This run uses the IHP SG13G2 PDK with a modified .lib file. The gates' delay, capacitance and power values were changed, so the results differ from those of the original IHP SG13G2. The other PDK files (.lef, .gds, wire RC) are unchanged.

**src/rtl/car_pkg.sv**
```systemverilog
// Shared definitions for every stage of the car pipeline.
//   car_state_t : encoding of the car's top-level operating state
//   CLK_FREQ    : default system clock frequency in Hz
package car_pkg;

    typedef enum logic [1:0] {
        POWER_OFF    = 2'b00,
        NOT_STARTING = 2'b01,
        STARTING     = 2'b10,
        MOVING       = 2'b11
    } car_state_t;

    localparam int unsigned CLK_FREQ = 100_000_000;

endpackage

```
**src/rtl/odometer_pkg.sv**
```systemverilog
// Odometer-local constants and helpers.
//   BCD_MAX          : largest legal BCD digit value
//   prescaler_width  : counter width needed to count 0..ticks-1 (at least 1 bit)
package odometer_pkg;

    localparam logic [3:0] BCD_MAX = 4'd9;

    function automatic int unsigned prescaler_width(input int unsigned ticks);
        return (ticks > 1) ? $clog2(ticks) : 1;
    endfunction

endpackage

```
**src/rtl/odometer_if.sv**
```systemverilog
// Motion inputs and distance outputs of the odometer stage.
//   state, move_forward, move_backward, clear : driven by the car / user side
//   mileage (packed BCD, digit 0 in [3:0]), unit_tick, moving : driven by the odometer
// master = the side driving motion/clear, slave = the odometer itself.
interface odometer_if
    import car_pkg::*;
#(
    parameter int unsigned DIGITS = 8
);

    car_state_t              state;
    logic                    move_forward;
    logic                    move_backward;
    logic                    clear;
    logic [4*DIGITS-1:0]     mileage;
    logic                    unit_tick;
    logic                    moving;

    modport master (
        output state, move_forward, move_backward, clear,
        input  mileage, unit_tick, moving
    );

    modport slave (
        input  state, move_forward, move_backward, clear,
        output mileage, unit_tick, moving
    );

endinterface

```
**src/rtl/odometer_bcd_digit.sv**
```systemverilog
// One decimal digit of the mileage counter.
//   clk, rst_n : clock, asynchronous active-low reset
//   inc        : advance this digit by one (wraps 9 -> 0)
//   clr        : synchronous clear, wins over inc
//   q          : current digit value, always 0..9
//   carry      : inc while at 9, i.e. the next digit must advance
module bcd_digit
    import odometer_pkg::*;
(
    input  logic       clk,
    input  logic       rst_n,
    input  logic       inc,
    input  logic       clr,
    output logic [3:0] q,
    output logic       carry
);

    always_ff @(posedge clk or negedge rst_n) begin
        if (!rst_n) begin
            q <= '0;
        end else if (clr) begin
            q <= '0;
        end else if (inc) begin
            q <= (q >= BCD_MAX) ? 4'd0 : q + 4'd1;
        end
    end

    assign carry = inc & (q == BCD_MAX);

endmodule

```
**src/rtl/odometer.sv**
```systemverilog
// Distance accumulator for the car.
//   clk, rst_n : clock, asynchronous active-low reset
//   bus        : odometer_if.slave
//                in : state, move_forward, move_backward, clear
//                out: mileage (packed BCD), unit_tick (pulse per unit), moving
// Distance advances one unit per UNIT_TICKS cycles spent MOVING with exactly one
// direction requested; a partial unit survives stops. Power-off or clear zeroes it.
module odometer
    import car_pkg::*;
    import odometer_pkg::*;
#(
    parameter int unsigned UNIT_TICKS = 100_000_000,
    parameter int unsigned DIGITS     = 8
)
(
    input  logic       clk,
    input  logic       rst_n,
    odometer_if.slave  bus
);

    localparam int unsigned   PW   = prescaler_width(UNIT_TICKS);
    localparam logic [PW-1:0] LAST = PW'(UNIT_TICKS - 1);

    logic                qual;
    logic                clear_cond;
    logic                wrap;
    logic [PW-1:0]       prescaler;
    logic                unit_tick_q;
    logic                moving_q;
    logic [DIGITS:0]     carry_chain;
    logic [4*DIGITS-1:0] mileage_q;
    logic                unused_wrap_carry;

    always_comb begin
        qual       = (bus.state == MOVING) & (bus.move_forward ^ bus.move_backward);
        clear_cond = (bus.state == POWER_OFF) | bus.clear;
        wrap       = qual & (prescaler == LAST);
    end

    always_ff @(posedge clk or negedge rst_n) begin
        if (!rst_n) begin
            prescaler <= '0;
        end else if (clear_cond) begin
            prescaler <= '0;
        end else if (qual) begin
            prescaler <= (prescaler == LAST) ? '0 : prescaler + PW'(1);
        end
    end

    always_ff @(posedge clk or negedge rst_n) begin
        if (!rst_n) begin
            unit_tick_q <= 1'b0;
            moving_q    <= 1'b0;
        end else begin
            unit_tick_q <= wrap & ~clear_cond;
            moving_q    <= qual;
        end
    end

    // Ripple of increment enables: digit i advances only when all lower digits carry.
    assign carry_chain[0] = wrap;

    for (genvar i = 0; i < DIGITS; i++) begin : g_digit
        bcd_digit u_digit (
            .clk   (clk),
            .rst_n (rst_n),
            .inc   (carry_chain[i]),
            .clr   (clear_cond),
            .q     (mileage_q[4*i +: 4]),
            .carry (carry_chain[i+1])
        );
    end

    // Full wrap of the top digit is silent (no overflow flag).
    assign unused_wrap_carry = carry_chain[DIGITS];

    assign bus.mileage   = mileage_q;
    assign bus.unit_tick = unit_tick_q;
    assign bus.moving    = moving_q;

endmodule
```
**src/flat_wrapper.sv**
```systemverilog
// flat-port wrapper written by rule: the top's interface ports become plain ports
module odometer_flat import car_pkg::*; import odometer_pkg::*;
#(
    parameter int unsigned UNIT_TICKS = 100_000_000,
    parameter int unsigned DIGITS     = 8
)
  (clk, rst_n, bus_state, bus_move_forward, bus_move_backward, bus_clear, bus_mileage, bus_unit_tick, bus_moving);
  odometer_if #(.DIGITS(DIGITS)) bus_i ();
  input  logic clk;
  input  logic rst_n;
  input wire logic [$bits(bus_i.state)-1:0] bus_state;
  input wire logic [$bits(bus_i.move_forward)-1:0] bus_move_forward;
  input wire logic [$bits(bus_i.move_backward)-1:0] bus_move_backward;
  input wire logic [$bits(bus_i.clear)-1:0] bus_clear;
  output wire logic [$bits(bus_i.mileage)-1:0] bus_mileage;
  output wire logic [$bits(bus_i.unit_tick)-1:0] bus_unit_tick;
  output wire logic [$bits(bus_i.moving)-1:0] bus_moving;
  assign bus_i.state = bus_state;
  assign bus_i.move_forward = bus_move_forward;
  assign bus_i.move_backward = bus_move_backward;
  assign bus_i.clear = bus_clear;
  assign bus_mileage = bus_i.mileage;
  assign bus_unit_tick = bus_i.unit_tick;
  assign bus_moving = bus_i.moving;
  odometer #(.UNIT_TICKS(UNIT_TICKS), .DIGITS(DIGITS)) u_core (.clk(clk), .rst_n(rst_n), .bus(bus_i));
endmodule
```
**config.mk**
```make
export PLATFORM = ihp-sg13g2
export DESIGN_NAME = odometer_flat
export DESIGN_NICKNAME = d
export VERILOG_FILES = /design/src/rtl/car_pkg.sv /design/src/rtl/odometer_pkg.sv /design/src/rtl/odometer_if.sv /design/src/rtl/odometer_bcd_digit.sv /design/src/rtl/odometer.sv /design/src/flat_wrapper.sv
export SDC_FILE = /design/constraint.sdc
export NUM_CORES = 1
export LEC_CHECK = 0
export BUFFER_PORTS_ARGS = -buffer_cell sg13g2_buf_4
export CORE_MARGIN = 25
export CORE_UTILIZATION = 40
export CTS_BUF_LIST = sg13g2_buf_8
export DETAILED_ROUTE_END_ITERATION = 6
export LIB_FILES = /design/modified/sg13g2_stdcell_typ_1p20V_25C.lib
export PLACE_DENSITY = 0.66
export SLEW_MARGIN = 20
export SYNTH_ARGS = -nofsm -noshare
export SYNTH_HDL_FRONTEND = slang
export SYNTH_SLANG_ARGS = --single-unit
```
**constraint.sdc**
```tcl
create_clock -name clk -period 2.4 [get_ports clk]
set_input_delay 0 -clock clk [delete_from_list [all_inputs] [get_ports clk]]
set_output_delay 0 -clock clk [all_outputs]
set_load 0.05 [all_outputs]
```
**ihp-sg13g2_excerpts/config.mk**
```make
# Some lines of ihp-sg13g2/config.mk
# A value set with ?= is a default, which the design's own settings replace.
export DONT_USE_CELLS += \
sg13g2_lgcp_1 \
sg13g2_sighold \
sg13g2_slgcp_1 \
sg13g2_dfrbp_2
export IO_PLACER_V ?= Metal2
export IO_PLACER_H ?= Metal3
export CORE_MARGIN ?= 17.5
export PLACE_DENSITY ?= 0.65
export MIN_ROUTING_LAYER    ?= Metal2
export MAX_ROUTING_LAYER    ?= Metal5
```
**ihp-sg13g2_excerpts/tech.lef**
```lef
# Some lines of ihp-sg13g2/lef/sg13g2_tech.lef
LAYER Metal1
  TYPE ROUTING ;
  DIRECTION HORIZONTAL ;
  PITCH 0.42 ;
  WIDTH 0.16 ;
END Metal1
LAYER Metal2
  TYPE ROUTING ;
  DIRECTION VERTICAL ;
  PITCH 0.48 ;
  WIDTH 0.20 ;
END Metal2
LAYER Metal3
  TYPE ROUTING ;
  DIRECTION HORIZONTAL ;
  PITCH 0.42 ;
  WIDTH 0.20 ;
END Metal3
LAYER Metal4
  TYPE ROUTING ;
  DIRECTION VERTICAL ;
  PITCH 0.48 ;
  WIDTH 0.20 ;
END Metal4
LAYER Metal5
  TYPE ROUTING ;
  DIRECTION HORIZONTAL ;
  PITCH 0.42 ;
  WIDTH 0.20 ;
END Metal5
# Some lines of ihp-sg13g2/lef/sg13g2_stdcell.lef
SITE CoreSite
  CLASS CORE ;
  SIZE 0.48 BY 3.78 ;
END CoreSite
```
**ihp-sg13g2_excerpts/setRC.tcl**
```tcl
# Some lines of ihp-sg13g2/setRC.tcl
# kohm/um and pF/um, for estimates until the routed wires are extracted.
set_layer_rc -layer Metal2 -resistance 2.53519E-03 -capacitance 1.69121E-04
set_layer_rc -layer Metal3 -resistance 1.54329E-03 -capacitance 1.82832E-04
set_layer_rc -layer Metal4 -resistance 6.31424E-04 -capacitance 1.66454E-04
set_layer_rc -layer Metal5 -resistance 6.84051E-04 -capacitance 8.57431E-05
set_wire_rc -signal -resistance 2.07259E-03 -capacitance 1.73072E-04
set_wire_rc -clock -resistance 2.48603E-03 -capacitance 1.44812E-04
```
**ihp-sg13g2_excerpts/modified/cells.lib**
```liberty
/* modified .lib (not the original values) */
/* An excerpt, not the whole library; the values are the modified ones that the flow read. Cells:
   for some kinds of gate, the type with the most total area after synthesis (run 1). It also covers
   part of the worst setup path after synthesis (run 1). Delay tables are given for some arcs of
   that path, cut to the rows and columns near its slews and loads. Where several tables fit an
   arc's edges, the slowest sets its delay; tables that set no delay on this path are left out.
   Further tables are examples, with their first few index points only. Other cells, attributes and
   tables are omitted. */
/* /design/modified/sg13g2_stdcell_typ_1p20V_25C.lib (modified) */
library (sg13g2_stdcell_typ_1p20V_25C) {
  delay_model : table_lookup;
  capacitive_load_unit (1,pf);
  leakage_power_unit : "1pW";
  time_unit : "1ns";
  voltage_unit : "1V";
  nom_voltage : 1.2;
  power_lut_template (POWER_7x7ds1) {
    variable_1 : input_transition_time;
    variable_2 : total_output_net_capacitance;
  }
  lu_table_template (TIMING_DELAY_7x7ds1) {
    variable_1 : input_net_transition;
    variable_2 : total_output_net_capacitance;
  }
  power_lut_template (passive_POWER_7x1ds1) {
    variable_1 : input_transition_time;
  }
  cell (sg13g2_a21oi_1) {
    area : 9.072;
    cell_leakage_power : 129.359;
    pin (Y) {
      direction : "output";
      function : "!((A1*A2)+B1)";
    }
    pin (A1) {
      direction : "input";
      capacitance : 0.00247141;
      rise_capacitance : 0.00244845;
      fall_capacitance : 0.00249437;
    }
    pin (A2) {
      direction : "input";
      capacitance : 0.00250058;
      rise_capacitance : 0.00253857;
      fall_capacitance : 0.00246259;
    }
    pin (B1) {
      direction : "input";
      capacitance : 0.0023602;
      rise_capacitance : 0.00241802;
      fall_capacitance : 0.00230239;
    }
  }
  cell (sg13g2_a221oi_1) {
    area : 14.5152;
    pin (Y) {
      direction : "output";
      function : "!((A1*A2)+(B1*B2)+C1)";
      timing () {
        related_pin : "A2";
        timing_sense : negative_unate;
        timing_type : combinational;
        when : "(A1 * B1 * !B2 * !C1)";
        cell_rise (TIMING_DELAY_7x7ds1) {
          index_1 ("0.0186, 0.0966");
          index_2 ("0.001, 0.0234");
          values ( \
            "0.212332, 0.569719", \
            "0.26651, 0.626147" \
          );
        }
      }
    }
    pin (A1) {
      direction : "input";
      capacitance : 0.00243257;
      rise_capacitance : 0.00241182;
      fall_capacitance : 0.00245332;
    }
    pin (A2) {
      direction : "input";
      capacitance : 0.00246203;
      rise_capacitance : 0.00250162;
      fall_capacitance : 0.00242244;
    }
    pin (B1) {
      direction : "input";
      capacitance : 0.00239811;
      rise_capacitance : 0.00239129;
      fall_capacitance : 0.00240494;
    }
    pin (B2) {
      direction : "input";
      capacitance : 0.00247688;
      rise_capacitance : 0.0025299;
      fall_capacitance : 0.00242387;
    }
    pin (C1) {
      direction : "input";
      capacitance : 0.00234184;
      rise_capacitance : 0.00240536;
      fall_capacitance : 0.00227831;
    }
  }
  cell (sg13g2_and2_1) {
    area : 9.072;
    cell_leakage_power : 140.362;
    pin (X) {
      direction : "output";
      function : "(A*B)";
    }
    pin (A) {
      direction : "input";
      capacitance : 0.00246628;
      rise_capacitance : 0.00246804;
      fall_capacitance : 0.00246452;
    }
    pin (B) {
      direction : "input";
      capacitance : 0.00246004;
      rise_capacitance : 0.00251181;
      fall_capacitance : 0.00240826;
    }
  }
  cell (sg13g2_and3_1) {
    area : 12.7008;
    pin (X) {
      direction : "output";
      function : "(A*B*C)";
      timing () {
        related_pin : "A";
        timing_sense : positive_unate;
        timing_type : combinational;
        cell_rise (TIMING_DELAY_7x7ds1) {
          index_1 ("0.3294, 0.6408, 1.263");
          index_2 ("0.001, 0.0234");
          values ( \
            "0.308725, 0.447072", \
            "0.391044, 0.542317", \
            "0.502333, 0.677887" \
          );
        }
      }
    }
    pin (A) {
      direction : "input";
      capacitance : 0.00245965;
      rise_capacitance : 0.00245274;
      fall_capacitance : 0.00246655;
    }
    pin (B) {
      direction : "input";
      capacitance : 0.00243898;
      rise_capacitance : 0.00247983;
      fall_capacitance : 0.00239812;
    }
    pin (C) {
      direction : "input";
      capacitance : 0.00244681;
      rise_capacitance : 0.00249931;
      fall_capacitance : 0.0023943;
    }
  }
  cell (sg13g2_buf_1) {
    area : 7.2576;
    cell_leakage_power : 110.317;
    pin (X) {
      direction : "output";
      function : "A";
    }
    pin (A) {
      direction : "input";
      capacitance : 0.00228602;
      rise_capacitance : 0.00231566;
      fall_capacitance : 0.00225639;
    }
  }
  cell (sg13g2_buf_4) {
    area : 14.5152;
    pin (X) {
      direction : "output";
      function : "A";
      timing () {
        related_pin : "A";
        timing_sense : positive_unate;
        timing_type : combinational;
        cell_fall (TIMING_DELAY_7x7ds1) {
          index_1 ("0.0186, 0.0966");
          index_2 ("0.001, 0.0936");
          values ( \
            "0.0830513, 0.168439", \
            "0.132794, 0.219523" \
          );
        }
      }
    }
    pin (A) {
      direction : "input";
      capacitance : 0.00373917;
      rise_capacitance : 0.00389779;
      fall_capacitance : 0.00358056;
    }
  }
  cell (sg13g2_dfrbpq_1) {
    area : 48.9888;
    cell_leakage_power : 658.566;
    pin (Q) {
      direction : "output";
      function : "IQ";
      timing () {
        related_pin : "CLK";
        timing_sense : non_unate;
        timing_type : rising_edge;
        cell_fall (TIMING_DELAY_7x7ds1) {
          index_1 ("0.0186, 0.0966, 0.174");
          index_2 ("0.039, 0.0648, 0.108");
          values ( \
            "0.465526, 0.574641, 0.757225", \
            "0.537862, 0.646919, 0.829215", \
            "0.586024, 0.695047, 0.877337" \
          );
        }
      }
    }
    pin (CLK) {
      direction : "input";
      capacitance : 0.00224344;
      rise_capacitance : 0.00240517;
      fall_capacitance : 0.00205475;
      internal_power () {
        rise_power (passive_POWER_7x1ds1) {
          index_1 ("0.0186, 0.0966, 0.174");
          values ( \
            "0.0141399, 0.0136454, 0.0136792" \
          );
        }
      }
    }
    pin (D) {
      direction : "input";
      capacitance : 0.00114989;
      rise_capacitance : 0.00114172;
      fall_capacitance : 0.00115807;
    }
    pin (RESET_B) {
      direction : "input";
      capacitance : 0.00412019;
      rise_capacitance : 0.00412824;
      fall_capacitance : 0.00411349;
    }
    ff (IQ,IQN) {
      clear : "RESET_B'";
      clocked_on : "CLK";
      next_state : "D";
    }
  }
  cell (sg13g2_inv_1) {
    area : 5.4432;
    cell_leakage_power : 57.9629;
    pin (Y) {
      direction : "output";
      function : "!(A)";
      timing () {
        related_pin : "A";
        timing_sense : negative_unate;
        timing_type : combinational;
        cell_rise (TIMING_DELAY_7x7ds1) {
          index_1 ("0.0186, 0.0966");
          index_2 ("0.001, 0.0234, 0.039");
          values ( \
            "0.024472, 0.101027, 0.152483", \
            "0.0474017, 0.151581, 0.205087" \
          );
        }
      }
    }
    pin (A) {
      direction : "input";
      capacitance : 0.00215059;
      rise_capacitance : 0.0021894;
      fall_capacitance : 0.00211178;
    }
  }
  cell (sg13g2_mux2_1) {
    area : 18.144;
    cell_leakage_power : 448.337;
    pin (X) {
      direction : "output";
      function : "(!S*A0)+(S*A1)";
      timing () {
        related_pin : "A0";
        timing_sense : positive_unate;
        timing_type : combinational;
        cell_rise (TIMING_DELAY_7x7ds1) {
          index_1 ("0.0186, 0.0966");
          index_2 ("0.001, 0.0234");
          values ( \
            "0.0878716, 0.166418", \
            "0.127371, 0.206288" \
          );
        }
      }
    }
    pin (A0) {
      direction : "input";
      capacitance : 0.00191858;
      rise_capacitance : 0.00194788;
      fall_capacitance : 0.00188928;
    }
    pin (A1) {
      direction : "input";
      capacitance : 0.00199038;
      rise_capacitance : 0.00201956;
      fall_capacitance : 0.0019612;
    }
    pin (S) {
      direction : "input";
      capacitance : 0.00348471;
      rise_capacitance : 0.00351665;
      fall_capacitance : 0.00345278;
    }
  }
  cell (sg13g2_nand3_1) {
    area : 9.072;
    cell_leakage_power : 109.853;
    pin (Y) {
      direction : "output";
      function : "!(A*B*C)";
      timing () {
        related_pin : "C";
        timing_sense : negative_unate;
        timing_type : combinational;
        cell_fall (TIMING_DELAY_7x7ds1) {
          index_1 ("0.0186, 0.0966, 0.174");
          index_2 ("0.001, 0.0234, 0.039");
          values ( \
            "0.0605802, 0.204064, 0.30257", \
            "0.0878665, 0.237189, 0.336222", \
            "0.105882, 0.265194, 0.365533" \
          );
        }
      }
      internal_power () {
        related_pin : "C";
        rise_power (POWER_7x7ds1) {
          index_1 ("0.0186, 0.0966, 0.174");
          index_2 ("0.001, 0.0234");
          values ( \
            "0.00169971, 0.00170832", \
            "0.00154627, 0.00163121", \
            "0.00158955, 0.00159045" \
          );
        }
      }
    }
    pin (A) {
      direction : "input";
      capacitance : 0.00210223;
      rise_capacitance : 0.00212849;
      fall_capacitance : 0.00207597;
    }
    pin (B) {
      direction : "input";
      capacitance : 0.00219693;
      rise_capacitance : 0.00227388;
      fall_capacitance : 0.00211997;
    }
    pin (C) {
      direction : "input";
      capacitance : 0.00217479;
      rise_capacitance : 0.00226318;
      fall_capacitance : 0.00208641;
    }
  }
  cell (sg13g2_nor2_1) {
    area : 7.2576;
    cell_leakage_power : 82.0943;
    pin (Y) {
      direction : "output";
      function : "!(A+B)";
    }
    pin (A) {
      direction : "input";
      capacitance : 0.0022197;
      rise_capacitance : 0.00219889;
      fall_capacitance : 0.0022405;
    }
    pin (B) {
      direction : "input";
      capacitance : 0.00213091;
      rise_capacitance : 0.00218472;
      fall_capacitance : 0.0020771;
    }
  }
  cell (sg13g2_nor4_2) {
    area : 21.7728;
    pin (Y) {
      direction : "output";
      function : "!(A+B+C+D)";
      timing () {
        related_pin : "A";
        timing_sense : negative_unate;
        timing_type : combinational;
        cell_rise (TIMING_DELAY_7x7ds1) {
          index_1 ("0.0186, 0.0966");
          index_2 ("0.001, 0.0468");
          values ( \
            "0.199055, 0.691144", \
            "0.244621, 0.737695" \
          );
        }
      }
    }
    pin (A) {
      direction : "input";
      capacitance : 0.00420398;
      rise_capacitance : 0.00415542;
      fall_capacitance : 0.00425254;
    }
    pin (B) {
      direction : "input";
      capacitance : 0.00417353;
      rise_capacitance : 0.00416086;
      fall_capacitance : 0.00418619;
    }
    pin (C) {
      direction : "input";
      capacitance : 0.0041406;
      rise_capacitance : 0.00416111;
      fall_capacitance : 0.0041201;
    }
    pin (D) {
      direction : "input";
      capacitance : 0.0040398;
      rise_capacitance : 0.00417464;
      fall_capacitance : 0.00390496;
    }
  }
  cell (sg13g2_o21ai_1) {
    area : 9.072;
    cell_leakage_power : 111.443;
    pin (Y) {
      direction : "output";
      function : "!((A1+A2)*B1)";
      timing () {
        related_pin : "A1";
        timing_sense : negative_unate;
        timing_type : combinational;
        cell_rise (TIMING_DELAY_7x7ds1) {
          index_1 ("0.0186, 0.0966, 0.174");
          index_2 ("0.001, 0.0234");
          values ( \
            "0.070852, 0.237045", \
            "0.101069, 0.271394", \
            "0.120717, 0.300791" \
          );
        }
      }
      internal_power () {
        related_pin : "B1";
        rise_power (POWER_7x7ds1) {
          index_1 ("0.0186, 0.0966, 0.174");
          index_2 ("0.001, 0.0234, 0.039");
          values ( \
            "0.00195054, 0.00254204, 0.00253326", \
            "0.0017739, 0.00227019, 0.00231508", \
            "0.00194467, 0.00210359, 0.00226063" \
          );
        }
      }
    }
    pin (A1) {
      direction : "input";
      capacitance : 0.00330412;
      rise_capacitance : 0.0033949;
      fall_capacitance : 0.00321334;
    }
    pin (A2) {
      direction : "input";
      capacitance : 0.00327379;
      rise_capacitance : 0.00345699;
      fall_capacitance : 0.00309059;
    }
    pin (B1) {
      direction : "input";
      capacitance : 0.00314544;
      rise_capacitance : 0.00323363;
      fall_capacitance : 0.00305725;
    }
  }
  cell (sg13g2_or2_1) {
    area : 9.072;
    cell_leakage_power : 168.896;
    pin (X) {
      direction : "output";
      function : "(A+B)";
      timing () {
        related_pin : "B";
        timing_sense : positive_unate;
        timing_type : combinational;
        cell_fall (TIMING_DELAY_7x7ds1) {
          index_1 ("0.174, 0.3294, 0.6408");
          index_2 ("0.001, 0.0234");
          values ( \
            "0.251755, 0.371969", \
            "0.310944, 0.436563", \
            "0.392441, 0.530128" \
          );
        }
      }
    }
    pin (A) {
      direction : "input";
      capacitance : 0.00187625;
      rise_capacitance : 0.00186907;
      fall_capacitance : 0.00188342;
    }
    pin (B) {
      direction : "input";
      capacitance : 0.00174581;
      rise_capacitance : 0.00178521;
      fall_capacitance : 0.00170641;
    }
  }
  cell (sg13g2_xnor2_1) {
    area : 14.5152;
    cell_leakage_power : 165.552;
    pin (Y) {
      direction : "output";
      function : "!(A^B)";
      timing () {
        related_pin : "A";
        timing_sense : non_unate;
        timing_type : combinational;
        cell_rise (TIMING_DELAY_7x7ds1) {
          index_1 ("0.0186, 0.0966");
          index_2 ("0.001, 0.0234, 0.039");
          values ( \
            "0.0941053, 0.322498, 0.47808", \
            "0.141752, 0.378149, 0.534361" \
          );
        }
      }
    }
    pin (A) {
      direction : "input";
      capacitance : 0.0037666;
      rise_capacitance : 0.00378884;
      fall_capacitance : 0.00374436;
    }
    pin (B) {
      direction : "input";
      capacitance : 0.00340917;
      rise_capacitance : 0.00342344;
      fall_capacitance : 0.0033949;
    }
  }
}
```
The following results are with the modified .lib, not the original.
# Yosys cells after proc, flatten, opt, wreduce, memory -nomap -nowiden
# Cells that the tools add are included.
# Widths: inputs -> output; s select.
# op_classes
n_addsub,9
order_cmp,8
n_eq_ne,9
mux,27
n_bitwise,13
reduce_logical,10
# op_table
op,count
$mux 4,24
$mux 27,3
$add 4x1->4 const B,8
$ge 4x4->1 const B,8
$eq 4x4->1 const B,7
$add 27x1->27 const B,1
$eq 27x27->1 const B,1
$reduce_bool 2->1,9
$and 1x1->1,10
$eq 2x2->1 const B,1
$logic_not 2->1,1
$not 1->1,1
$or 1x1->1,1
$xor 1x1->1,1
# totals
ff_bits,61
in_bits,7
out_inout_bits,34
word_cells,87

# Longest topological paths before layout
# Gate-level depths: netlist (run 1).
# depth
ltp_word,12
depth_mapped,9
mapped_depth_nobuf,6

# Hierarchy
# A second synthesis (run 1) with hierarchy kept.
# hier_totals
hier_cells,397
hier_area_um2,6248.2
# by_module_without_submodules
module,instances,cells_each,area_each_um2,seq_area_each_um2
bcd_digit,8,26,408.2,196.0
odometer,1,189,2982.8,1420.7

# Least setup slack after synthesis (run 1)
# OpenSTA, ideal clock, no wires.
# synth_path
path_kind,register to register
start,register u_core.g_digit[2].u_digit.q[1]
end,register u_core.g_digit[7].u_digit.q[2]
setup_time_ps,304
arrival_time_ps,2146
required_time_ps,2096
path_slack_ps,-50
path_stages_with_launch,8
n_path_buf,2
synth_period_minus_slack_ps,2450
path_cell_list,dfrbpq_1 -> or2_1 -> buf_4 -> nor4_2 -> and3_1 -> buf_2 -> nand3_1 -> a221oi_1
# synth_via
elab_chain_len,7
# synth_rtl
element,line,source
start: declaration,odometer_bcd_digit.sv:14,"output logic [3:0] q,"
start signal: assignment,odometer_bcd_digit.sv:24,q <= (q >= BCD_MAX) ? 4'd0 : q + 4'd1;
$eq 4x4->1,odometer_bcd_digit.sv:28,assign carry = inc & (q == BCD_MAX);
$and 1x1->1 (5 in a row),odometer_bcd_digit.sv:28,
$reduce_bool 2->1 (no source line),-,
end signal: assignment,odometer_bcd_digit.sv:24,
end: declaration,odometer_bcd_digit.sv:14,
# Every way passes these cells.
# A chain may end at the register's enable or synchronous reset.

# Worst setup path after layout (run 1)
# layout_path
start,register u_core.g_digit[1].u_digit.q[2]
end,register u_core.g_digit[3].u_digit.q[2]
# layout_via
elab_chain_len,4
# layout_rtl
element,line
start: declaration,odometer_bcd_digit.sv:14
start signal: assignment,odometer_bcd_digit.sv:24
$eq 4x4->1,odometer_bcd_digit.sv:28
$and 1x1->1 (2 in a row),odometer_bcd_digit.sv:28
$reduce_bool 2->1 (no source line),-
end signal: assignment,odometer_bcd_digit.sv:24
end: declaration,odometer_bcd_digit.sv:14
# Every way passes these cells.

# Use of the excerpt's cells after synthesis (run 1)
# synth_cell_usage
cell,count,total_area_um2
dfrbpq_1,61,2988.3
nand3_1,48,435.5
o21ai_1,37,335.7
a21oi_1,33,299.4
nor2_1,33,239.5
buf_1,26,188.7
inv_1,34,185.1
nor4_2,6,130.6
mux2_1,7,127.0
and2_1,12,108.9
or2_1,11,99.8
and3_1,7,88.9
xnor2_1,6,87.1
buf_4,4,58.1
a221oi_1,1,14.5
types not in the excerpt (18),162,1674.5
total,488,7061.5

# Worst setup path after synthesis (run 1), arc by arc
# OpenSTA, ideal clock, no wires.
# synth_launch
path_kind,register to register
launch_clock_arrival_ns,0.0000
# synth_arcs
cell,arc,edges,input_slew_ns,fanout,output_load_pF,cell_delay_ns
dfrbpq_1,CLK -> Q,rise -> fall,0.0000,6,0.0604,0.5390
or2_1,B -> X,fall -> fall,0.3611,1,0.0036,0.3338
buf_4,A -> X,fall -> fall,0.0731,6,0.0170,0.1328
nor4_2,A -> Y,fall -> rise,0.0396,6,0.0141,0.3521
and3_1,A -> X,rise -> rise,0.3318,1,0.0027,0.3198
buf_2,A -> X,rise -> rise,0.0705,5,0.0116,0.1295
nand3_1,C -> Y,rise -> fall,0.0499,1,0.0024,0.0808
a221oi_1,A2 -> Y,fall -> rise,0.0818,1,0.0011,0.2585
# synth_path_end
arrival_time_ns,2.1464
required_time_ns,2.0962
path_slack_ns,-0.0502

The following results are with the modified .lib, not the original.
==> metrics.md, run 1 <==
| Metric | Value |
|---|---|
| Status | finished with violations |
| Failing checks | fanout limit |
| Fin. max-slew vios | 0 |
| DIE HEIGHT | 183 um |
| HP Class | in -> reg |
| Clock Tree Buf Depth | 2 |
| Die width | 183 um |
| Final Critical Period | 2310 ps |
| Origin of the worst setup path | u_core.g_digit[1].u_digit.q[2] |
| Worst-path maximum fanout | 6 |
| Ys Warns | 1 |
| First-pass GRT wire length | 25300 um |
| Vias per Instance | 6.70 |
| Total gr overflow | 0 |
| CP max-delay cell | or4_1 |
| Pwr dens | 317 nW/um^2 |
| WHS | 179 ps |
| Initial core utilization | 41.6% |
| Buf/Inv on CP | 1 |
| Synthesized Nets | 495 |
| ANT cells | 0 |
| Total wire length | 15500 um |
| Top-count cell post-synth | dfrbpq_1 |
| Power share of the clock group | 30.4% |
| Mapped Avg Cell Area | 14.5 um^2 |
| Internal power | 2.33 mW |
| Core Region | 17000 um^2 |
| Largest net degree at the start of global routing | 17 |
| Area contributors post-synth | dfrbpq_1 42%, nand3_1 6.2%, nand4_1 4.9% |
| Clock sinks | 61 |
| Crit path max-delay family | simple AND/OR/NAND/NOR gates |
| WL Metal3 | 6580 um |
| CTS clk-pin slew, worst paths | 40 ps |
| Net switching power | 374 uW |
| Gate Count Post-Synth | 488 |
| Max-cap violations | 0 |
| Gr usage total | 6.41% |
| Achievable Freq | 0.432 GHz |
| Placed Area | 7910 um^2 |
| DRT Pass-1 Iters | 4 |
| Hold Vio Cnt, Final | 0 |
| Nature of the critical path startpoint | flip-flop |
| Actual slew at the worst max-slew pin | 535 ps |
| Sequential power share | 65.9% |
| Antenna violations before repair | 0 |
| Metal2 WL | 7880 um |
| Synth top cells by count | 61 x dfrbpq_1, 48 x nand3_1, 38 x nand2_1 |
| CTS root buffer | buf_8 |
| Port bufs | 40 |
| DRC violations left | 0 |
| Drt wl/cell | 25.3 um |
| Antenna Nets Post-Route | 0 |
| DP Wirelength | 11600 um |
| N_taps | 0 |
| Num CTS Buffers | 17 |
| NumNets Final | 608 |
| WS Path Type | reg -> reg |
| Die Footprint | 33400 um^2 |
| Critical path's largest stage delay | 490 ps |
| Maximum VDD drop | 6.54 mV |
| CP cell instances | or2_1 -> or4_1 -> or4_1 -> buf_1 -> o21ai_1 -> nand3_1 |
| CTS tree | built |
| Synth cell types | 33 |
| Clock skew | 7.87 ps |
| Mapped Area | 7060 um^2 |
| Hold Path Origin | bus_clear |
| Share of the synthesized area in the top cell type | 42.3% |
| Flops & latches, synth | 61 |
| Slew HR | 78.6% |
| Fin util | 50.4% |
| Most used cell, CP | or4_1 |
| Routability-driven placement congestion ratio | 0.510 |
| H-tree depth | 4 |
| Combinational share of power | 3.7% |
| Share of cells above drive strength 1 | 15.0% |
| DP Cell Count | 570 |
| Leakage | 694 nW |
| # IOs | 41 |
| Total Power | 2.71 mW |
| DR iter-0 viols | 279 |
| R2R setup slack | 90 ps |
| Prevailing post-synth register cell | dfrbpq_1 |
| TNS Setup | 0 ps |
| Post-route cell area | 8560 um^2 |
| Type of element capturing the critical path | flip-flop |
| Finished Layout Cells | 613 |
| # rows | 34 |
| Metal4 wire length | 992 um |
| Fin crit share | 96.4% |
| Yosys top cell by area | dfrbpq_1 |
| Via Count | 4107 |
| FF-to-FF Start | u_core.g_digit[1].u_digit.q[2] |
| Final setup violation count | 0 |
| Switch share | 13.8% |
| Max-fanout violation count | 1 |
| Setup ws final | 85.3 ps |
| Sequential share of the synthesized area | 42.3% |
| DP Worst Slack | -6.24 ps |
| Vias in the first global route | 4040 |
| Data arrival, critical path | 2380 ps |
| Syn-to-layout area delta | 21.2% |
| Skew-Pair Late Insertion Delay | 320 ps |
| CP required | 2470 ps |
==> repair_timing <==
action	in CTS	in global routing
gates resized for setup	1	12
setup buffers	0	11
setup endpoints to repair	1	34
hold buffers	1	0
pin swaps	0	14
hold endpoints to repair	2	0
==> per-layer routing <==
layer   up-vias  share of wire [%]  global-route usage, %
Metal5        -               0.20                      0
Metal4        4                6.4                  0.455
Metal3      175                 42                   9.71
Metal2     1896                 51                   16.3
Metal1     2032                  -                      -
==> logic make-up after synthesis <==
kind of cell    after synthesis  share of synthesized area, %
simple gates                262                          36.4
buf+inv                      71                          7.22
compound gates               77                          10.2
xor+xnor                     10                          2.06
flops                        61                          42.3
mux                           7                          1.80
==> final timing paths <==
| check | cells after the start | end |
|---|---|---|
| max | 6 | u_core.g_digit[3].u_digit.q[2] |
| min | 4 | u_core.prescaler[21] |
| max reg2reg | 6 | u_core.g_digit[3].u_digit.q[2] |
| min reg2reg | 2 | u_core.g_digit[2].u_digit.q[2] |
| max in group asynchronous | 4 | u_core.g_digit[4].u_digit.q[3] |
| min in group asynchronous | 2 | u_core.prescaler[8] |
==> sequential cells by signal (all words and copies together), names as in the netlist <==
signal / cells
u_core.g_digit.u_digit.q: 32
u_core.prescaler: 27
u_core.bus.moving: 1
u_core.bus.unit_tick: 1
==> cells in the final DEF, fill, tap and decap left out, drive strengths merged <==
cell type	instances
a221oi	1
a22oi	4
xor2	4
a21oi	33
nand3b	8
dfrbpq	61
and4	9
nand4	32
nor4	27
or4	4
buf	147
and3	7
nor3	18
a21o	2
and2	12
mux2	7
xnor2	6
or3	5
o21ai	37
or2	12
inv	48
nor2	34
nand2	39
dlygate4sd3	1
nand2b	7
nand3	48
==> worst min-delay path, delay by kind of cell <==
family / cells / cell delay, ps
buffers and inverters: 1 / 90
AOI/OAI and AO/OA: 1 / 50
and+or+nand+nor: 2 / 290
==> cell type report <==
class	count	area, um^2
fillers	1003	8410
clock buffers	17	401
flip-flops and latches	61	3000
inverters	34	185
repair buffers	131	1270
clock inverters	14	76.2
multi-input cells	356	3630
==> power groups by stage <==
stage / registers [mW] / logic (mW) / clock network (mW)
floorplan: 1.82 / 0.0382 / 0
global placement: 1.81 / 0.0975 / 0
detailed placement: 1.81 / 0.0987 / 0
CTS: 1.79 / 0.100 / 0.839
global route: 1.78 / 0.112 / 0.890
finish: 1.79 / 0.0995 / 0.824
(Power assumes the default switching activity.)
==> inputs of run 2 (changes only) <==
--- a/config.mk
+++ b/config.mk
@@ -5,13 +5,13 @@
 export SDC_FILE = /design/constraint.sdc
 export NUM_CORES = 1
 export LEC_CHECK = 0
-export BUFFER_PORTS_ARGS = -buffer_cell sg13g2_buf_4
 export CORE_MARGIN = 25
 export CORE_UTILIZATION = 40
 export CTS_BUF_LIST = sg13g2_buf_8
 export DETAILED_ROUTE_END_ITERATION = 6
+export DONT_BUFFER_PORTS = 1
 export LIB_FILES = /design/modified/sg13g2_stdcell_typ_1p20V_25C.lib
-export PLACE_DENSITY = 0.66
+export PLACE_DENSITY = 0.63
 export SLEW_MARGIN = 20
 export SYNTH_ARGS = -nofsm -noshare
 export SYNTH_HDL_FRONTEND = slang
The following results are with the modified .lib, not the original.
==> metrics.md, run 2 (synthesis results as in run 1) <==
| Metric | Value |
|---|---|
| Skew-Pair Late Insertion Delay | 310 ps (about the same) |
| N_taps | 0 (unchanged) |
| Worst-path maximum fanout | 5 (-1) |
| Most frequent cells in the layout | 75 x buf_1, 52 x dfrbpq_1, 49 x inv_1, 48 x nand3_1, 38 x nand2_1 |
| Number of fill cells | 1024 (+2.1%) |
| Pwr dens | 338 nW/um^2 (+6.9%) |
| Slew HR | 78.9% (+0.29 points) |
| Total wire length | 14600 um (-5.8%) |
| Nature of the critical path startpoint | flip-flop |
| Achievable Freq | 0.443 GHz (+2.7%) |
| Number of flip-flops in the largest register | 32 (unchanged) |
| Initial core utilization | 41.6% (unchanged) |
| NumNets Final | 563 (-7.4%) |
| Max-cap violations | 0 (unchanged) |
| Total gr overflow | 0 (unchanged) |
| FF-to-FF Start | u_core.g_digit[1].u_digit.q[2] |
| Hold Vio Cnt, Final | 0 (unchanged) |
| # IOs | 41 (unchanged) |
| H-tree depth | 4 (unchanged) |
| Placed Area | 7270 um^2 (-8.1%) |
| R2R cell count | 5 (-1) |
| Final setup violation count | 0 (unchanged) |
| DIE HEIGHT | 183 um (unchanged) |
| DP Cell Count | 522 (-8.4%) |
| Syn-to-layout area delta | 12.5% |
| Clock sinks | 61 (unchanged) |
| CTS root buffer | buf_8 |
| DRT Pass-1 Iters | 4 (unchanged) |
| Num CTS Buffers | 17 (unchanged) |
| Vias in the first global route | 3661 (-9.4%) |
| HP Class | in -> async |
| Finished Layout Cells | 569 (-7.2%) |
| ANT cells | 0 (unchanged) |
| Clock skew | 5.92 ps (-1.96 ps) |
| Leakage | 733 nW (+5.7%) |
| # rows | 34 (unchanged) |
| Share of cells above drive strength 1 | 9.14% (-5.9 points) |
| Routability-driven placement congestion ratio | 0.506 (-0.61%) |
| Status | finished with violations |
| CP required | 2480 ps (about the same) |
| Crit path to | u_core.g_digit[3].u_digit.q[3] |
| Die Footprint | 33400 um^2 (unchanged) |
| Vias per Instance | 6.69 (-0.14%) |
| Port bufs | 0 (-100%) |
| Failing checks | fanout limit |
| Post-route cell area | 7950 um^2 (-7.1%) |
| DP Wirelength | 10700 um (-8.0%) |
| R2R setup slack | 150 ps (+60 ps) |
| CTS clk-pin slew, worst paths | 40 ps (about the same) |
| Data arrival, critical path | 2330 ps (-50 ps) |
| Antenna Nets Post-Route | 0 (unchanged) |
| Core Region | 17000 um^2 (unchanged) |
| Gr usage total | 5.94% (-0.47 points) |
| WHS | 96.8 ps (-82.0 ps) |
| Fin. max-slew vios | 0 (unchanged) |
| Final Critical Period | 2250 ps (-59.9 ps) |
| Clock Tree Buf Depth | 2 (unchanged) |
| WS Path Type | reg -> reg |
| Die width | 183 um (unchanged) |
| Drt wl/cell | 25.6 um (+1.5%) |
| Multi-input logic area | 3590 um^2 (-1.0%) |
| DR iter-0 viols | 188 (-33%) |
| CTS tree | built |
| Fin crit share | 94.0% (-2.5 points) |
| Maximum VDD drop | 18.2 mV (+180%) |
| Antenna violations before repair | 0 (unchanged) |
| Actual slew at the worst max-slew pin | 528 ps (-7.24 ps) |
| Commonest non-fill, non-tap cell in the layout | buf_1 |
| Type of element capturing the critical path | flip-flop |
| DRC violations left | 0 (unchanged) |
| R2R Path End | u_core.g_digit[3].u_digit.q[3] |
| Origin of the worst setup path | u_core.g_digit[1].u_digit.q[2] |
| Largest net degree at the start of global routing | 62 (+45) |
| Via Count | 3807 (-7.3%) |
| Biggest regs | u_core.g_digit.u_digit.q x32, u_core.prescaler x27 |
| Top reg by flops | u_core.g_digit.u_digit.q |
| Reg area | 3000 um^2 (+0.18%) |
| Max-fanout violation count | 2 (+1) |
| First-pass GRT wire length | 23400 um (-7.3%) |
-- run 2: worst min path at each step --
stage,to,slack (ps),cells after the start
2_1_floorplan,u_core.bus.moving,190,0
3_3_place_gp,u_core.prescaler[8],260,0
3_5_place_dp,u_core.prescaler[8],260,0
4_1_cts,u_core.prescaler[10],-80,0
5_1_grt,u_core.prescaler[8],70,1
6_report,u_core.prescaler[13],100,1
-- run 2: through the flow --
stage	util (%)	power (mW)	setup WS, ps	TNS [ps]
detailed placement	42.9	1.88	-28.4	-28.4
CTS	45.7	2.69	17.0	0
floorplan	-	1.86	2.21	0
global placement	42.9	1.88	19.7	0
finish	46.8	2.69	145	0
global route	46.8	2.76	-0.158	-0.158
-- run 2: metal layers --
layer | vias to the layer above | wire (um) | GRT usage, %
Metal5 | - | 0 | 0
Metal4 | 0 | 412 | 0.0535
Metal3 | 93 | 6380 | 9.31
Metal2 | 1773 | 7790 | 15.0
Metal1 | 1941 | - | -
-- run 2: worst max-delay path: stages (launching register included) --
cell and delay [ps]:
dfrbpq_2 350, or2_1 330, or4_1 510, or4_1 480, nor3_1 250, o21ai_1 110
-- run 2: final cells by class --
type                    count  share of cell area [%]
inverters                  34                    2.33
flip-flops and latches     61                    37.8
repair buffers             86                    8.63
multi-input cells         356                    45.2
clock inverters            15                    1.03
clock buffers              17                    5.05
-- run 2: repair_timing --
| action | in CTS | in global routing |
|---|---|---|
| hold endpoints to repair | 61 | 61 |
| setup buffers | 0 | 14 |
| pin swaps | 2 | 8 |
| gates resized for setup | 1 | 12 |
| endpoints found under the setup margin | 1 | 22 |
-- run 2: power by group --
group | internal (mW) | total, mW | switching [mW]
Sequential | 1.78 | 1.79 | 0.00758
Combinational | 0.0223 | 0.0842 | 0.0618
Clock | 0.525 | 0.820 | 0.295
==> inputs of run 3 (changes only) <==
==> constraint.sdc (replaced) <==
create_clock -name clk -period 2.57 [get_ports clk]
set_input_delay 0 -clock clk [delete_from_list [all_inputs] [get_ports clk]]
set_output_delay 0 -clock clk [all_outputs]
set_load 0.1 [all_outputs]
The following results are with the modified .lib, not the original.
==> metrics.md, run 3 (synthesis results as in run 1) <==
| Metric | Value |
|---|---|
| Vias in the first global route | 3627 (-0.93%) |
| N_taps | 0 (unchanged) |
| Via Count | 3854 (+1.2%) |
| Clock sinks | 61 (unchanged) |
| Leakage | 726 nW (-0.99%) |
| Fin crit share | 93.5% (-0.49 points) |
| CTS tree | built |
| First-pass GRT wire length | 23500 um (+0.28%) |
| Status | finished with violations |
| Slew HR | 68.1% (-11 points) |
| Final Critical Period | 2400 ps (+147 ps) |
| Routability-driven placement congestion ratio | 0.507 (about the same) |
| ANT cells | 0 (unchanged) |
| Metal4 wire length | 533 um (+29%) |
| Worst-path maximum fanout | 5 (unchanged) |
| Core Region | 17000 um^2 (unchanged) |
| Actual slew at the worst max-slew pin | 799 ps (+271 ps) |
| Number of flip-flops in the largest register | 32 (unchanged) |
| Maximum VDD drop | 4.23 mV (-77%) |
| Type of element capturing the critical path | flip-flop |
| CTS root buffer | buf_8 |
| Antenna violations before repair | 0 (unchanged) |
| Skew-Pair Late Insertion Delay | 320 ps (about the same) |
| Total wire length | 15100 um (+3.6%) |
| Drt wl/cell | 26.8 um (+4.5%) |
| Total Power | 2.52 mW (-6.1%) |
| Syn-to-layout area delta | 11.4% |
| Biggest regs | u_core.g_digit.u_digit.q x32, u_core.prescaler x27 |
| Failing checks | fanout limit |
| DRC violations left | 0 (unchanged) |
| Die Footprint | 33400 um^2 (unchanged) |
| NumNets Final | 559 (-0.71%) |
| Clock skew | 15.8 ps (+9.91 ps) |
| Largest net degree at the start of global routing | 62 (unchanged) |
| Commonest non-fill, non-tap cell in the layout | buf_1 |
| Nature of the critical path startpoint | flip-flop |
| H-tree depth | 4 (unchanged) |
| TNS Setup | 0 ps (unchanged) |
| DRT Pass-1 Iters | 4 (unchanged) |
| Gr usage total | 6.02% (+0.076 points) |
| Initial core utilization | 41.6% (unchanged) |
| Setup repair after global routing missed its margin | yes |
| Final setup violation count | 0 (unchanged) |
| HP Class | in -> reg |
| R2R setup slack | 170 ps (+20 ps) |
| Num CTS Buffers | 17 (unchanged) |
| CP required | 2550 ps (+70 ps) |
| Clock Tree Buf Depth | 2 (unchanged) |
| WS Path Type | reg -> reg |
| Fin. max-slew vios | 0 (unchanged) |
| # IOs | 41 (unchanged) |
| Max-cap violations | 0 (unchanged) |
| Achievable Freq | 0.416 GHz (-6.1%) |
| DR iter-0 viols | 235 (+25%) |
| Post-route cell area | 7870 um^2 (-0.98%) |
| WL Metal3 | 6600 um (+3.3%) |
| Metal2 WL | 7990 um (+2.5%) |
| Most frequent cells in the layout | 77 x buf_1, 48 x inv_1, 48 x nand3_1, 45 x dfrbpq_1, 38 x nand2_1 |
| CTS clk-pin slew, worst paths | 40 ps (about the same) |
| Number of fill cells | 1065 (+4.0%) |
| Share of cells above drive strength 1 | 9.22% (+0.081 points) |
| DP Wirelength | 11100 um (+3.6%) |
| Vias per Instance | 6.83 (+2.1%) |
| Total gr overflow | 0 (unchanged) |
| Port bufs | 0 (unchanged) |
| DIE HEIGHT | 183 um (unchanged) |
| Die width | 183 um (unchanged) |
| Max-fanout violation count | 1 (-1) |
| Placed Area | 7260 um^2 (-0.20%) |
| Hold Vio Cnt, Final | 0 (unchanged) |
| Antenna Nets Post-Route | 0 (unchanged) |
| Pwr dens | 321 nW/um^2 (-5.2%) |
| Top reg by flops | u_core.g_digit.u_digit.q |
| Data arrival, critical path | 2380 ps (+50 ps) |
| # rows | 34 (unchanged) |
-- run 3: path summary, 6_finish.rpt --
kind / startpoint / to / cells after the start
max: u_core.g_digit[3].u_digit.q[2] / u_core.g_digit[7].u_digit.q[2] / 5
min: bus_clear / u_core.g_digit[0].u_digit.q[3] / 2
max reg2reg: u_core.g_digit[3].u_digit.q[2] / u_core.g_digit[7].u_digit.q[2] / 5
min reg2reg: u_core.prescaler[21] / u_core.prescaler[21] / 2
max in group asynchronous: rst_n / u_core.g_digit[3].u_digit.q[2] / 5
min in group asynchronous: rst_n / u_core.prescaler[9] / 3
-- run 3: stage by stage --
| stage | worst slack (ps) | std cells | util, % | hold slack, ps |
|---|---|---|---|---|
| 6_report | 168 | 564 | 46.4 | 119 |
| 2_1_floorplan | -28.0 | 488 | - | 185 |
| 5_1_grt | -25.1 | 564 | 46.4 | 128 |
| 3_3_place_gp | 246 | 518 | 42.8 | 259 |
| 4_1_cts | 20.2 | 550 | 45.7 | 117 |
| 3_5_place_dp | 146 | 518 | 42.8 | 262 |
-- run 3: repair_timing --
action / CTS / global route
hold buffers: 1 / 0
endpoints found under the setup margin: 0 / 10
gates resized for setup: 0 / 4
setup buffers: 0 / 4
endpoints found under the hold margin: 61 / 0
-- run 3: cell type report --
type | instances | area, um^2 | share of cell area [%]
Inverter | 34 | 185 | 2.35
Clock buffer | 17 | 401 | 5.10
Clock inverter | 14 | 76.2 | 0.968
Sequential cell | 61 | 3020 | 38.3
Multi-Input combinational cell | 356 | 3570 | 45.4
Timing Repair Buffer | 82 | 617 | 7.84
-- run 3: power by group --
group / total [mW] / switching, mW / internal [mW]
registers: 1.67 / 0.00895 / 1.66
clock network: 0.764 / 0.274 / 0.489
logic: 0.0908 / 0.0702 / 0.0206
total: 2.52 / 0.353 / 2.17
-- run 3: worst max-delay path: stages (launching register included) --
cell and delay (ps):
dfrbpq_2 350, or2_1 320, nor4_2 460, and3_2 470
nand3_1 150, a221oi_1 330
-- run 3: metal layers --
metal   share of wire (%)  track usage [%]
Metal2                 53             15.6
Metal3                 44             9.15
Metal4                3.5           0.0802
Metal5                  0                0
